<file path="config.mk">
export PLATFORM = ihp-sg13g2
export DESIGN_NAME = dmi_req_tracker
export DESIGN_NICKNAME = d
export VERILOG_FILES = /design/src/rtl/dmi_trk_pkg.sv /design/src/rtl/dmi_req_tracker.sv
export SDC_FILE = /design/constraint.sdc
export NUM_CORES = 1
export LEC_CHECK = 0
export ABC_AREA = 1
export BUFFER_PORTS_ARGS = -buffer_cell sg13g2_buf_4
export CAP_MARGIN = 40
export CORE_MARGIN = 30
export CORE_UTILIZATION = 26
export DETAILED_ROUTE_END_ITERATION = 8
export SLEW_MARGIN = 40
export SYNTH_ARGS = -nofsm -noshare
export SYNTH_HDL_FRONTEND = slang
export SYNTH_SLANG_ARGS = --single-unit
</file>
<file path="constraint.sdc">
create_clock -name clk_i -period 1.35 [get_ports clk_i]
set_input_delay 0.135 -clock clk_i [delete_from_list [all_inputs] [get_ports clk_i]]
set_output_delay 0.135 -clock clk_i [all_outputs]
set_load 0.1 [all_outputs]
</file>
<file path="src/rtl/dmi_trk_pkg.sv">
// dmi_trk_pkg: shared types for the DMI request tracker.
// Holds DMI op/status encodings and the tracker FSM state type.
package dmi_trk_pkg;

  typedef enum logic [1:0] {
    DmiNop   = 2'd0,
    DmiRead  = 2'd1,
    DmiWrite = 2'd2,
    DmiRsvd  = 2'd3
  } dmi_op_e;

  typedef enum logic [1:0] {
    DmiOk   = 2'd0,
    DmiFail = 2'd2,
    DmiBusy = 2'd3
  } dmi_status_e;

  typedef enum logic [2:0] {
    TrkIdle,
    TrkReq,
    TrkWaitRsp,
    TrkResp,
    TrkDrain
  } trk_state_e;

endpackage

</file>
<file path="src/rtl/dmi_req_tracker.sv">
// dmi_req_tracker: one-outstanding DMI tracker between DTM and dm_csrs.
// Ports: up_req_* (DTM request), up_resp_* (DTM response),
// dn_req_* (to dm_csrs), dn_resp_* (from dm_csrs),
// dmireset_i (clears sticky busy), busy_sticky_o (sticky busy flag).
module dmi_req_tracker
  import dmi_trk_pkg::*;
#(
  parameter int unsigned AddrW         = 7,
  parameter int unsigned TimeoutCycles = 1024
) (
  input  logic             clk_i,
  input  logic             rst_i,
  input  logic             up_req_valid_i,
  output logic             up_req_ready_o,
  input  logic [AddrW-1:0] up_req_addr_i,
  input  logic [1:0]       up_req_op_i,
  input  logic [31:0]      up_req_data_i,
  output logic             up_resp_valid_o,
  input  logic             up_resp_ready_i,
  output logic [31:0]      up_resp_data_o,
  output logic [1:0]       up_resp_status_o,
  output logic             dn_req_valid_o,
  input  logic             dn_req_ready_i,
  output logic [AddrW-1:0] dn_req_addr_o,
  output logic [1:0]       dn_req_op_o,
  output logic [31:0]      dn_req_data_o,
  input  logic             dn_resp_valid_i,
  output logic             dn_resp_ready_o,
  input  logic [31:0]      dn_resp_data_i,
  input  logic [1:0]       dn_resp_status_i,
  input  logic             dmireset_i,
  output logic             busy_sticky_o
);

  localparam int unsigned CntW = $clog2(TimeoutCycles) + 1;
  localparam logic [CntW-1:0] CntLast = CntW'(TimeoutCycles - 1);
  localparam logic [CntW-1:0] CntMax  = '1;

  trk_state_e       r_state, w_state_nxt;
  logic [AddrW-1:0] r_addr, w_addr_nxt;
  logic [1:0]       r_op, w_op_nxt;
  logic [31:0]      r_wdata, w_wdata_nxt;
  logic [31:0]      r_rdata, w_rdata_nxt;
  logic [1:0]       r_status, w_status_nxt;
  logic [CntW-1:0]  r_cnt, w_cnt_nxt;
  logic             r_busy, w_busy_nxt;
  logic             r_rsp_done, w_rsp_done_nxt;
  logic             r_late_done, w_late_done_nxt;

  // Exactly one of these is set for any incoming request.
  logic w_loc_busy, w_loc_nop, w_loc_rsvd, w_fwd;

  assign w_loc_busy = r_busy;
  assign w_loc_nop  = !r_busy && (up_req_op_i == DmiNop);
  assign w_loc_rsvd = !r_busy && (up_req_op_i == DmiRsvd);
  assign w_fwd      = !r_busy && (up_req_op_i == DmiRead
                                || up_req_op_i == DmiWrite);

  // Ready is masked by reset so it stays low while rst_i is held.
  assign up_req_ready_o   = (r_state == TrkIdle) && !rst_i;
  assign dn_req_valid_o   = (r_state == TrkReq);
  assign up_resp_valid_o  = (r_state == TrkResp)
                         || (r_state == TrkDrain && !r_rsp_done);
  assign dn_resp_ready_o  = (r_state == TrkWaitRsp)
                         || (r_state == TrkDrain && !r_late_done);
  assign dn_req_addr_o    = r_addr;
  assign dn_req_op_o      = r_op;
  assign dn_req_data_o    = r_wdata;
  assign up_resp_data_o   = r_rdata;
  assign up_resp_status_o = r_status;
  assign busy_sticky_o    = r_busy;

  always_comb begin
    w_state_nxt     = r_state;
    w_addr_nxt      = r_addr;
    w_op_nxt        = r_op;
    w_wdata_nxt     = r_wdata;
    w_rdata_nxt     = r_rdata;
    w_status_nxt    = r_status;
    w_cnt_nxt       = r_cnt;
    w_busy_nxt      = r_busy;
    w_rsp_done_nxt  = r_rsp_done;
    w_late_done_nxt = r_late_done;

    // Applied first so a coincident timeout below re-sets the flag.
    if (dmireset_i) w_busy_nxt = 1'b0;

    unique case (r_state)
      TrkIdle: begin
        if (up_req_valid_i) begin
          w_rdata_nxt = '0;
          w_state_nxt = TrkResp;
          unique case (1'b1)
            w_loc_busy: w_status_nxt = DmiBusy;
            w_loc_nop:  w_status_nxt = DmiOk;
            w_loc_rsvd: w_status_nxt = DmiFail;
            w_fwd: begin
              w_addr_nxt  = up_req_addr_i;
              w_op_nxt    = up_req_op_i;
              w_wdata_nxt = up_req_data_i;
              w_state_nxt = TrkReq;
            end
            default: w_status_nxt = DmiFail;
          endcase
        end
      end
      TrkReq: begin
        if (dn_req_ready_i) begin
          w_cnt_nxt   = '0;
          w_state_nxt = TrkWaitRsp;
        end
      end
      TrkWaitRsp: begin
        if (r_cnt != CntMax) w_cnt_nxt = r_cnt + 1'b1;
        if (dn_resp_valid_i) begin
          w_status_nxt = dn_resp_status_i;
          w_rdata_nxt  = (r_op == DmiRead
                       && dn_resp_status_i == DmiOk)
                       ? dn_resp_data_i : '0;
          w_state_nxt  = TrkResp;
        end else if (r_cnt == CntLast) begin
          w_busy_nxt      = 1'b1;
          w_status_nxt    = DmiBusy;
          w_rdata_nxt     = '0;
          w_rsp_done_nxt  = 1'b0;
          w_late_done_nxt = 1'b0;
          w_state_nxt     = TrkDrain;
        end
      end
      TrkResp: begin
        if (up_resp_ready_i) w_state_nxt = TrkIdle;
      end
      TrkDrain: begin
        // Track busy-response handoff and late dn response
        // independently; leave only once both have happened.
        w_rsp_done_nxt  = r_rsp_done || up_resp_ready_i;
        w_late_done_nxt = r_late_done || dn_resp_valid_i;
        if (w_rsp_done_nxt && w_late_done_nxt)
          w_state_nxt = TrkIdle;
      end
      default: w_state_nxt = TrkIdle;
    endcase
  end

  always_ff @(posedge clk_i) begin
    if (rst_i) begin
      r_state     <= TrkIdle;
      r_addr      <= '0;
      r_op        <= '0;
      r_wdata     <= '0;
      r_rdata     <= '0;
      r_status    <= '0;
      r_cnt       <= '0;
      r_busy      <= 1'b0;
      r_rsp_done  <= 1'b0;
      r_late_done <= 1'b0;
    end else begin
      r_state     <= w_state_nxt;
      r_addr      <= w_addr_nxt;
      r_op        <= w_op_nxt;
      r_wdata     <= w_wdata_nxt;
      r_rdata     <= w_rdata_nxt;
      r_status    <= w_status_nxt;
      r_cnt       <= w_cnt_nxt;
      r_busy      <= w_busy_nxt;
      r_rsp_done  <= w_rsp_done_nxt;
      r_late_done <= w_late_done_nxt;
    end
  end

endmodule

</file>
# Yosys cells after proc, flatten, opt, wreduce, memory -nomap -nowiden
# Index checks and enable logic that the tools add are counted.
# word_totals
register_bits	92
in_bits	82
# op_classes
add_sub_neg	1
n_eq_ne	18
mux	29
n_reduce_logical	28
# ops
cell	n
$mux W32	4
$pmux W32 S2	1
$mux W11	2
$pmux W11 S2	1
$mux W3	6
$pmux W3 S5	1
$reduce_and A3 Y1	4
$add A11 B1 Y11 const B	1
$eq A11 B10 Y1 const B	1
$ne A11 B11 Y1 const B	1
$mux W2	4
$ne A2 B1 Y1 const B	4
$ne A2 B2 Y1 const B	4
$logic_and A1 B1 Y1	7
$eq A3 B2 Y1 const B	2
$mux W1	6
$pmux W2 S3	1
$reduce_bool A2 Y1	3
$logic_or A1 B1 Y1	5
$reduce_and A5 Y1	1
$eq A2 B1 Y1 const B	2
$logic_not A1 Y1	4
$logic_not A2 Y1	2
$pmux W1 S2	2
other kinds (7)	7

# Longest topological paths before layout
# Gate-level depths: netlist of the first run.
# logic_depth
word_depth	6
ltp_mapped	10
mapped_depth_nobuf	10

# Worst setup path before layout of the first run
# Ideal clock, no wire load.
# synth_timing
path_type	flip-flop to flip-flop
from	reg r_busy, in the netlist busy_sticky_o
to	reg r_wdata[18], in the netlist dn_req_data_o[18]
setup_time_ps	124
arrival_ps	1268
path_slack_ps	-42
path_stages_with_launch	9
path_buffers	3
cell_sequence	dfrbpq_1 a21oi_1 nor2b_1 nand2b_1 nor2_1 buf_1 buf_2 buf_2 a21oi_1
# synth_via
elab_chain_cells	3
# synth_rtl
element	line	source
start, declared	dmi_req_tracker.sv:46	logic r_busy, w_busy_nxt;
start signal, assigned	dmi_req_tracker.sv:165	r_busy <= w_busy_nxt;
$logic_not A1 Y1	dmi_req_tracker.sv:56	assign w_fwd = !r_busy && (up_req_op_i == DmiRead
$logic_and A1 B1 Y1	dmi_req_tracker.sv:56	
$reduce_and A3 Y1 (no line)	--	
end signal, assigned	dmi_req_tracker.sv:161	r_wdata <= w_wdata_nxt;
end, declared	dmi_req_tracker.sv:42	logic [31:0] r_wdata, w_wdata_nxt;
# Every way passes these cells.
# A chain may end at the register's enable or synchronous reset.

# Worst setup path after layout of the first run
# layout_timing
from	reg r_cnt[2]
to	reg r_cnt[6]
# layout_via
elab_chain_cells	3
# layout_rtl
element	line	source
start, declared	dmi_req_tracker.sv:45	logic [CntW-1:0] r_cnt, w_cnt_nxt;
start signal, assigned	dmi_req_tracker.sv:164	r_cnt <= w_cnt_nxt;
$add A11 B1 Y11 or $ne A11 B11 Y1 (tied branches)	dmi_req_tracker.sv:114	if (r_cnt != CntMax) w_cnt_nxt = r_cnt + 1'b1;
$mux W11 or $ne A2 B1 Y1 (tied branches)	--	
$pmux W11 S2 or $reduce_and A3 Y1 (tied branches)	--	
# Several ways; a longest one is shown, not always the timed one. The select of a mux whose other input is x is not followed.

==> results of run 1 <==
[area by class of cell]
cell class,count,area [um2]
inverters,62,348
repair buffers,298,4250
tie cells,92,668
multi-input cells,290,2960
fillers,1766,16600
clock inverters,4,21.8
flip-flops and latches,92,4510
clock buffers,27,822
[report_power, final]
part | switching, mW | internal, mW | total (mW)
Clock | 0.883 | 1.87 | 2.75
Sequential | 0.135 | 4.14 | 4.27
Combinational | 2.15 | 1.39 | 3.55
[cell usage after synthesis]
cell type | instances | share of area, %
nor4_1 | 1 | 0.14
nand2_2 | 33 | 4.5
and3_1 | 1 | 0.16
tiehi | 1 | 0.092
nand3_1 | 24 | 2.8
buf_1 | 21 | 1.9
nand2b_1 | 8 | 0.92
nor2b_1 | 8 | 0.92
inv_1 | 61 | 4.2
nor3_1 | 9 | 1.0
nor2_1 | 22 | 2.0
nor2b_2 | 1 | 0.16
nand4_1 | 3 | 0.41
a22oi_1 | 1 | 0.14
inv_2 | 1 | 0.092
a21oi_2 | 31 | 5.7
a21o_1 | 2 | 0.32
buf_2 | 2 | 0.23
dfrbpq_1 | 92 | 57
a21oi_1 | 58 | 6.7
nor3_2 | 2 | 0.41
buf_8 | 3 | 0.90
o21ai_1 | 49 | 5.6
nor2_2 | 1 | 0.14
nand3b_1 | 1 | 0.16
and2_1 | 1 | 0.11
nand2_1 | 34 | 3.1
[layer usage]
metal   wire [um]  vias up
Metal1          -     2304
Metal2      11700     1862
Metal3      10700       34
Metal4        383        0
Metal5          0        -
[per-stage QoR]
step	std cells	hold WS [ns]	total power [mW]	cell area, um2	TNS (ns)
global placement	759	0.281	7.19	11200	0
CTS	837	0.000193	10.1	12900	0
finish	865	0.0299	10.6	13600	0
global route	865	0.0121	11.0	13600	-3.37
floorplan	562	0.234	6.24	8570	0
detailed placement	759	0.285	7.20	11200	-0.0696
[critical path, cell delays in order (launching register included)]
cell	delay [ns]
dfrbpq_2	0.20
inv_4	0.03
nor3_2	0.10
nand3_1	0.13
nor3_2	0.10
buf_2	0.11
a21o_1	0.12
nand2_2	0.09
inv_4	0.08
buf_1	0.10
nor2_2	0.05
nor2_2	0.05
nor3_1	0.03
[flip-flops by register name, indices dropped and copies added, names as in the netlist]
name / flops
r_state: 3
busy_sticky_o: 1
r_late_done: 1
r_rsp_done: 1
dn_req_op_o: 2
dn_req_addr_o: 7
up_resp_data_o: 32
r_cnt: 11
up_resp_status_o: 2
dn_req_data_o: 32
[cells by family (layout without fill, tap and decap cells)]
family	Yosys count	in the layout	share of synthesized area, %
simple gates	149	149	17.0
compound gates	141	141	18.5
flops	92	92	57.1
buf+inv	88	391	7.35
other cells	1	92	0.0919
[what timing repair did]
action	CTS	global route
pin swaps	0	8
cloned	0	0
endpoints found under the setup margin	24	65
hold buffers	46	17
resized for setup	1	58
setup buffers	1	11
hold endpoints to repair	46	17
[worst max-delay path by stage]
| stage | slack (ns) | end | from |
|---|---|---|---|
| 6_report | 0.006 | r_cnt[6] | r_cnt[2] |
| 5_1_grt | -0.15 | r_cnt[6] | r_cnt[2] |
| 4_1_cts | 0.006 | dn_resp_ready_o | r_state[0] |
| 3_5_place_dp | -0.02 | up_resp_data_o[1] | r_cnt[2] |
| 3_3_place_gp | 0.02 | up_resp_data_o[1] | r_cnt[2] |
| 2_1_floorplan | 0.01 | up_resp_data_o[10] | r_cnt[0] |
==> impl_metrics.py, run 1 <==
metrics = {
    "yosys": {
        "synthDistinctLibCells": 27,
        "synth_area_um2": 7900,
        "yosysSeqAreaShare_pct": 57.1,
        "syn_area_per_cell_um2": 16.8,
        "yosysWarnings": 1,
        "ys_seq_elements": 92,
        "synthCells": 471,
    },
    "critical_path": {
        "crit_path_end_kind": "register",
        "crit_arrival_ns": 1.52,
        "criticalPathCategory": "register to register",
        "critPathLaunchType": "register",
        "crit_fanout": 8,
        "timing.rr.start": "r_cnt[2]",
        "r2r-end": "r_cnt[6]",
        "r2r_slack_ns": 0.006,
        "required_ns": 1.53,
        "reg2reg_depth": 12,
    },
    "floorplanning": {
        "io_pins": 162,
        "dieWidth_um": 234,
        "taps": 0,
        "initial_core_util_pct": 26.1,
        "die-area_um2": 54900,
        "die_h_um": 234,
        "core_region_area_um2": 30200,
        "rows": 46,
    },
    "sta": {
        "fin_crit_sh_pct": 99.6,
        "setup_violations": 0,
        "fin_crit_ns": 1.34,
        "rsz0062_at_grt": "yes",
        "tightest_slew_ns": 0.260,
        "slew_viol_final": 0,
        "drv_fanout": 1,
        "fin_worst_skew_ns": 0.0156,
        "timing.final.ws_setup_ns": 0.00595,
        "slew_headroom_pct": 89.6,
        "finalHoldViolCount": 0,
        "fmax_mhz": 744,
    },
    "global_routing": {
        "grt_pass1_wl_um": 32200,
        "grt_max_degree": 17,
        "use_metal4_pct": 0,
        "use_metal3_pct": 9.48,
        "grt_use_total_pct": 5.45,
        "grt.busiest_layer": "Metal2",
        "grt-ovfl-total": 0,
        "grt_pass1_vias": 4375,
        "grtUsagemetal2_pct": 12.6,
        "antenna_found_initial": 0,
    },
    "clocking": {
        "clock-sinks": 92,
        "clock_latency_ns": 0.31,
        "clk_path_buf_depth": 2,
        "root_buffer": "buf_8",
        "path_clk_slew_ns": 0.03,
        "htree_levels": 4,
        "cts_tree": "done",
        "cts_made_buffers": 17,
    },
    "job": {
        "drv_cap": 0,
    },
    "detailed_routing": {
        "via_per_inst": 4.86,
        "routed_wirelength_um": 22800,
        "drtPass1Iterations": 4,
        "wire_per_inst_um": 26.3,
        "num_vias": 4200,
        "ant_nets": 0,
        "drcViolationCount": 0,
        "drt-initial-drc-count": 166,
    },
    "placement": {
        "port_buffers": 161,
        "gp_congestion": 0.583,
        "hpwl_um": 17400,
        "dp_slack_ns": -0.0156,
    },
    "final_layout": {
        "diodes": 0,
        "fin_nets": 935,
        "most-common-layout-cells": "159 x buf_4, 92 x tiehi, 89 x dfrbpq_1",
        "final_common_cell": "buf_4",
        "drive_gt1_share_pct": 35.8,
        "syn2layout_area_growth_pct": 72.0,
        "fin_util_pct": 45.0,
    },
    "power": {
        "powerDensity_nw_per_um2": 778,
        "ir_drop_mv": 9.98,
        "leakage_nw": 1160,
    },
    "hold_path": {
        "hold_path_class": "input pin to register",
        "holdPathEnd": "up_resp_data_o[1]",
        "min_from": "dn_resp_data_i[1]",
        "holdPathStages": 3,
    },
    "run_status": {
        "violations": "fanout limit",
        "outcome": "complete, but fails checks",
    },
}
(Power assumes the default switching activity.)
==> run 2: changes to the inputs <==
- CORE_MARGIN: 30 -> 25
- clock period: 1.35 -> 1.7 ns (I/O delays scaled with it)
==> run 2 against run 1 <==
Against the previous run:
- the flow still finishes with violations (fanout limit)
- sequential share of layout area up 4.3 points
- combinational power down 35%
- die area down 8.4%
- setup slack better by 0.14 ns
- design area down 12%
- largest cell class unchanged
- clock skew down 0.0095 ns
- critical path depth down 1
- critical path type unchanged
==> impl_metrics.py, run 2 (same netlist as run 1, synthesis figures left out) <==
metrics = {
    "clocking": {
        "root_buffer": "buf_8",
        "cts_tree": "done",
        "clock-sinks": 92,
        "path_clk_slew_ns": 0.03,
        "htree_levels": 4,
        "cts_made_buffers": 17,
        "holdBufCountCts": 0,
        "clock_latency_ns": 0.30,
        "clk_path_buf_depth": 2,
    },
    "hold_path": {
        "hold_path_class": "input pin to register",
        "holdPathEnd": "dn_req_data_o[4]",
        "min_from": "up_req_data_i[4]",
        "holdPathStages": 3,
    },
    "sta": {
        "setup_violations": 0,
        "rsz0062_at_grt": "no",
        "fmax_mhz": 643,
        "slew_viol_final": 0,
        "fin_crit_ns": 1.56,
        "fin_crit_sh_pct": 91.5,
        "tightest_slew_ns": 0.257,
        "finalHoldViolCount": 0,
        "whs_ns": 0.0311,
        "fin_worst_skew_ns": 0.00608,
        "drv_fanout": 1,
        "timing.final.ws_setup_ns": 0.144,
        "slew_headroom_pct": 89.8,
    },
    "critical_path": {
        "required_ns": 1.87,
        "crit_path_end_kind": "register",
        "timing.rr.start": "r_cnt[0]",
        "crit_fanout": 7,
        "criticalPathCategory": "register to register",
        "crit_start": "r_cnt[0]",
        "path_delay_family": "simple AND/OR/NAND/NOR gates",
        "cp_slowest_cell": "dfrbpq_1",
        "slowest_delay_ns": 0.21,
        "crit_arrival_ns": 1.73,
        "r2r-end": "up_resp_data_o[1]",
        "r2r_slack_ns": 0.14,
        "critPathLaunchType": "register",
        "crit_chain": "nand2_2, nor3_2, nand3_1, nor3_2, nand3_1, a21oi_2, nand2_2, buf_4, buf_2, nand2_1, a21oi_1",
        "reg2reg_depth": 11,
        "path_buf_inv": 2,
    },
    "detailed_routing": {
        "metal2Wirelength_um": 9850,
        "routed_wirelength_um": 19600,
        "routed-wl-metal3_um": 9630,
        "ant_nets": 0,
        "wl_metal4_um": 137,
        "drt-initial-drc-count": 181,
        "drtPass1Iterations": 4,
        "via_per_inst": 4.83,
        "drcViolationCount": 0,
        "wire_per_inst_um": 25.2,
        "num_vias": 3761,
    },
    "power": {
        "total_power_mw": 7.77,
        "ir_drop_mv": 7.27,
        "powerDensity_nw_per_um2": 647,
        "leakage_nw": 1180,
    },
    "placement": {
        "hpwl_um": 16300,
        "port_buffers": 161,
        "dp_slack_ns": -0.0789,
        "dpl.cell_count": 751,
        "gp_congestion": 0.552,
        "dpl_cell_area_um2": 11200,
    },
    "floorplanning": {
        "initial_core_util_pct": 26.7,
        "core_region_area_um2": 29600,
        "io_pins": 162,
        "die_h_um": 224,
        "rows": 45,
        "taps": 0,
        "dieWidth_um": 224,
        "die-area_um2": 50300,
    },
    "final_layout": {
        "final_area_um2": 12000,
        "most-common-layout-cells": "162 x buf_4, 92 x dfrbpq_1, 92 x tiehi",
        "final_common_cell": "buf_4",
        "fin_nets": 858,
        "final_cell_count_no_fill": 778,
        "syn2layout_area_growth_pct": 52.1,
        "drive_gt1_share_pct": 33.9,
        "diodes": 0,
    },
    "global_routing": {
        "grt_pass1_vias": 4041,
        "grt_pass1_wl_um": 28900,
        "antenna_found_initial": 0,
        "grt-ovfl-total": 0,
        "grt_use_total_pct": 5.26,
        "grt_max_degree": 17,
    },
    "run_status": {
        "outcome": "complete, but fails checks",
        "violations": "fanout limit",
    },
    "job": {
        "drv_cap": 0,
    },
}
## run 2: tightest hold or removal path, cell delays in order
cell and delay [ns]:
buf_4 0.06, inv_1 0.03, a21oi_1 0.04
## run 2: repair_timing
item	in CTS	in global routing
hold endpoints to repair	0	0
setup buffers	0	6
setup endpoints to repair	10	26
pin swaps	0	1
resized for setup	1	1
## run 2: cell type report
type	instances	area, um2
tie cells	92	668
clock inverters	4	21.8
inverters	62	339
flip-flops and latches	92	4510
clock buffers	17	749
repair buffers	221	2920
multi-input cells	290	2810
fillers	1836	17500
## run 2: worst max path at each step
stage / to / slack (ns) / depth (start not counted)
finish: up_resp_data_o[1] / 0.14 / 11
global route: up_resp_data_o[23] / 0.01 / 11
CTS: up_resp_data_o[23] / 0.05 / 10
detailed placement: dn_req_addr_o[0] / -0.08 / 9
global placement: dn_req_data_o[16] / 0.1 / 8
floorplan: dn_req_data_o[18] / 0.31 / 8
## run 2: layer usage
metal	vias to the layer above	track usage, %	share of wire (%)
Metal5	-	0	0
Metal4	0	0	0.70
Metal3	32	9.41	49
Metal2	1588	11.8	50
Metal1	2141	-	-
## run 2: through the flow
stage          utilization, %  TNS (ns)
2_1_floorplan               -         0
3_3_place_gp             37.8         0
3_5_place_dp             37.8    -0.525
4_1_cts                  40.5         0
5_1_grt                  40.6         0
6_report                 40.6         0
## run 2: power by group
group          total [mW]  switching (mW)  internal, mW
sequential           3.39           0.110          3.28
clock                2.09           0.670          1.41
combinational        2.29            1.58         0.715
total                7.77            2.36          5.41
==> run 3: changes to the inputs <==
- CORE_ASPECT_RATIO: unset -> 0.5
==> run 3 against run 2 <==
Against the previous run:
- clock-buffer cell count stayed put
- via count increased by 2.8%
- total power down 1.5%
- utilization is 0.84 points lower
- non-clock buffer count decreased by 12
- critical endpoint is now up_resp_data_o[27]
- global-route usage shrank 0.089 points
- critical path depth stayed put
- the run still ends with fanout limit unresolved
- combinational power shrank 4%
- setup slack worse by 0.014 ns
==> impl_metrics.py, run 3 (same netlist as run 1, synthesis figures left out) <==
metrics = {
    "sta": {
        "fmax_mhz": 637,
        "fin_crit_ns": 1.57,
        "slew_viol_final": 0,
        "drv_fanout": 1,
        "finalHoldViolCount": 0,
        "tightest_slew_ns": 0.255,
        "setup_violations": 0,
        "timing.final.ws_setup_ns": 0.130,
        "fin_crit_sh_pct": 92.4,
        "rsz0062_at_grt": "no",
        "slew_headroom_pct": 89.8,
        "fin_worst_skew_ns": 0.0121,
        "setup-tns-final_ns": 0,
    },
    "global_routing": {
        "grt_max_degree": 17,
        "grt_pass1_wl_um": 30000,
        "antenna_found_initial": 0,
        "grt-ovfl-total": 0,
        "grt_use_total_pct": 5.17,
        "grt_pass1_vias": 4026,
    },
    "hold_path": {
        "min_from": "up_req_data_i[27]",
        "hold_path_class": "input pin to register",
    },
    "placement": {
        "gp_congestion": 0.472,
        "dp_slack_ns": 0.114,
        "hpwl_um": 16800,
        "port_buffers": 161,
    },
    "floorplanning": {
        "die-area_um2": 51400,
        "die_h_um": 173,
        "taps": 0,
        "rows": 32,
        "initial_core_util_pct": 26.6,
        "dieWidth_um": 296,
        "core_region_area_um2": 29700,
        "io_pins": 162,
    },
    "critical_path": {
        "reg2reg_depth": 11,
        "r2r_slack_ns": 0.13,
        "crit_start": "r_cnt[0]",
        "criticalPathCategory": "register to register",
        "crit_path_end": "up_resp_data_o[27]",
        "crit_fanout": 7,
        "crit_arrival_ns": 1.74,
        "crit_path_end_kind": "register",
        "critPathLaunchType": "register",
        "r2r-end": "up_resp_data_o[27]",
        "timing.rr.start": "r_cnt[0]",
        "required_ns": 1.87,
    },
    "final_layout": {
        "diodes": 0,
        "fin_nets": 846,
        "final_common_cell": "buf_4",
        "syn2layout_area_growth_pct": 49.9,
        "drive_gt1_share_pct": 33.2,
        "most-common-layout-cells": "164 x buf_4, 92 x dfrbpq_1, 92 x tiehi",
    },
    "power": {
        "pwr-share-clk_pct": 27.1,
        "seqPwrFrac_pct": 44.3,
        "ir_drop_mv": 6.66,
        "p_sw_share_pct": 30.3,
        "p_int_mw": 5.33,
        "leakage_nw": 1200,
        "p_comb_share_pct": 28.6,
        "powerDensity_nw_per_um2": 647,
        "switchingPower_mw": 2.32,
    },
    "detailed_routing": {
        "num_vias": 3867,
        "drtPass1Iterations": 4,
        "drt-initial-drc-count": 218,
        "routed_wirelength_um": 19900,
        "drcViolationCount": 0,
        "metal2Wirelength_um": 13500,
        "via_per_inst": 5.05,
        "wire_per_inst_um": 26.0,
        "ant_nets": 0,
        "wl_metal4_um": 419,
        "routed-wl-metal3_um": 5980,
    },
    "clocking": {
        "root_buffer": "buf_8",
        "htree_levels": 4,
        "cts_made_buffers": 17,
        "cts_resized": 0,
        "cts_tree": "done",
        "clock-sinks": 92,
        "clk_path_buf_depth": 2,
        "clock_latency_ns": 0.30,
        "path_clk_slew_ns": 0.03,
    },
    "job": {
        "drv_cap": 0,
    },
    "run_status": {
        "violations": "fanout limit",
        "outcome": "complete, but fails checks",
    },
}
## run 3: power groups by stage
stage               combinational [mW]  clock [mW]  sequential (mW)
finish                            2.19        2.08             3.39
global route                      2.33        2.22             3.41
CTS                               2.20        2.13             3.39
detailed placement                2.20           0             3.42
global placement                  2.18           0             3.41
floorplan                        0.811           0             4.14
## run 3: worst min-delay path by stage
stage | cells past startpoint | endpoint | slack [ns]
6_report | 3 | dn_req_data_o[27] | 0.04
3_3_place_gp | 2 | r_cnt[3] | 0.28
5_1_grt | 3 | dn_req_data_o[17] | 0.004
3_5_place_dp | 2 | r_cnt[3] | 0.29
2_1_floorplan | 2 | r_cnt[5] | 0.26
4_1_cts | 3 | dn_req_data_o[10] | 0.02
## run 3: layout make-up
| cell class | instances | area (um2) |
|---|---|---|
| Tie cell | 92 | 668 |
| Timing Repair Buffer | 209 | 2750 |
| Multi-Input combinational cell | 290 | 2800 |
| Inverter | 62 | 339 |
| Clock inverter | 4 | 21.8 |
| Sequential cell | 92 | 4510 |
| Clock buffer | 17 | 749 |
| Fill cell | 1870 | 17900 |
## run 3: layer usage
layer	GRT usage [%]	up-vias	share of wire [%]
Metal1	-	2113	-
Metal2	15.8	1698	68
Metal3	5.93	56	30
Metal4	0	0	2.1
Metal5	0	-	0
## run 3: worst max-delay path: stages, from the launching register on
cell	delay [ns]
dfrbpq_1	0.20
nand2_2	0.09
nor3_2	0.13
nand3_1	0.16
nor3_2	0.14
nand3_1	0.18
a21oi_2	0.13
nand2_2	0.07
buf_4	0.11
buf_1	0.15
nand2_2	0.05
a21oi_2	0.05
## run 3: what timing repair did
item | CTS | global route
hold buffers | 0 | 2
endpoints found under the hold margin | 0 | 2
endpoints found under the setup margin | 0 | 9
setup buffers | 0 | 3
## run 3: through the flow
stage	hold WS (ns)	area, um2	power (mW)	std cells	util [%]
final	0.0380	11800	7.66	766	39.8
after global routing	0.00393	11800	7.95	766	39.8
after CTS	0.0157	11800	7.73	761	39.6
after detailed placement	0.289	11000	5.61	740	37.0
after global placement	0.283	11000	5.59	740	37.0
after floorplan	0.265	8560	4.95	562	-
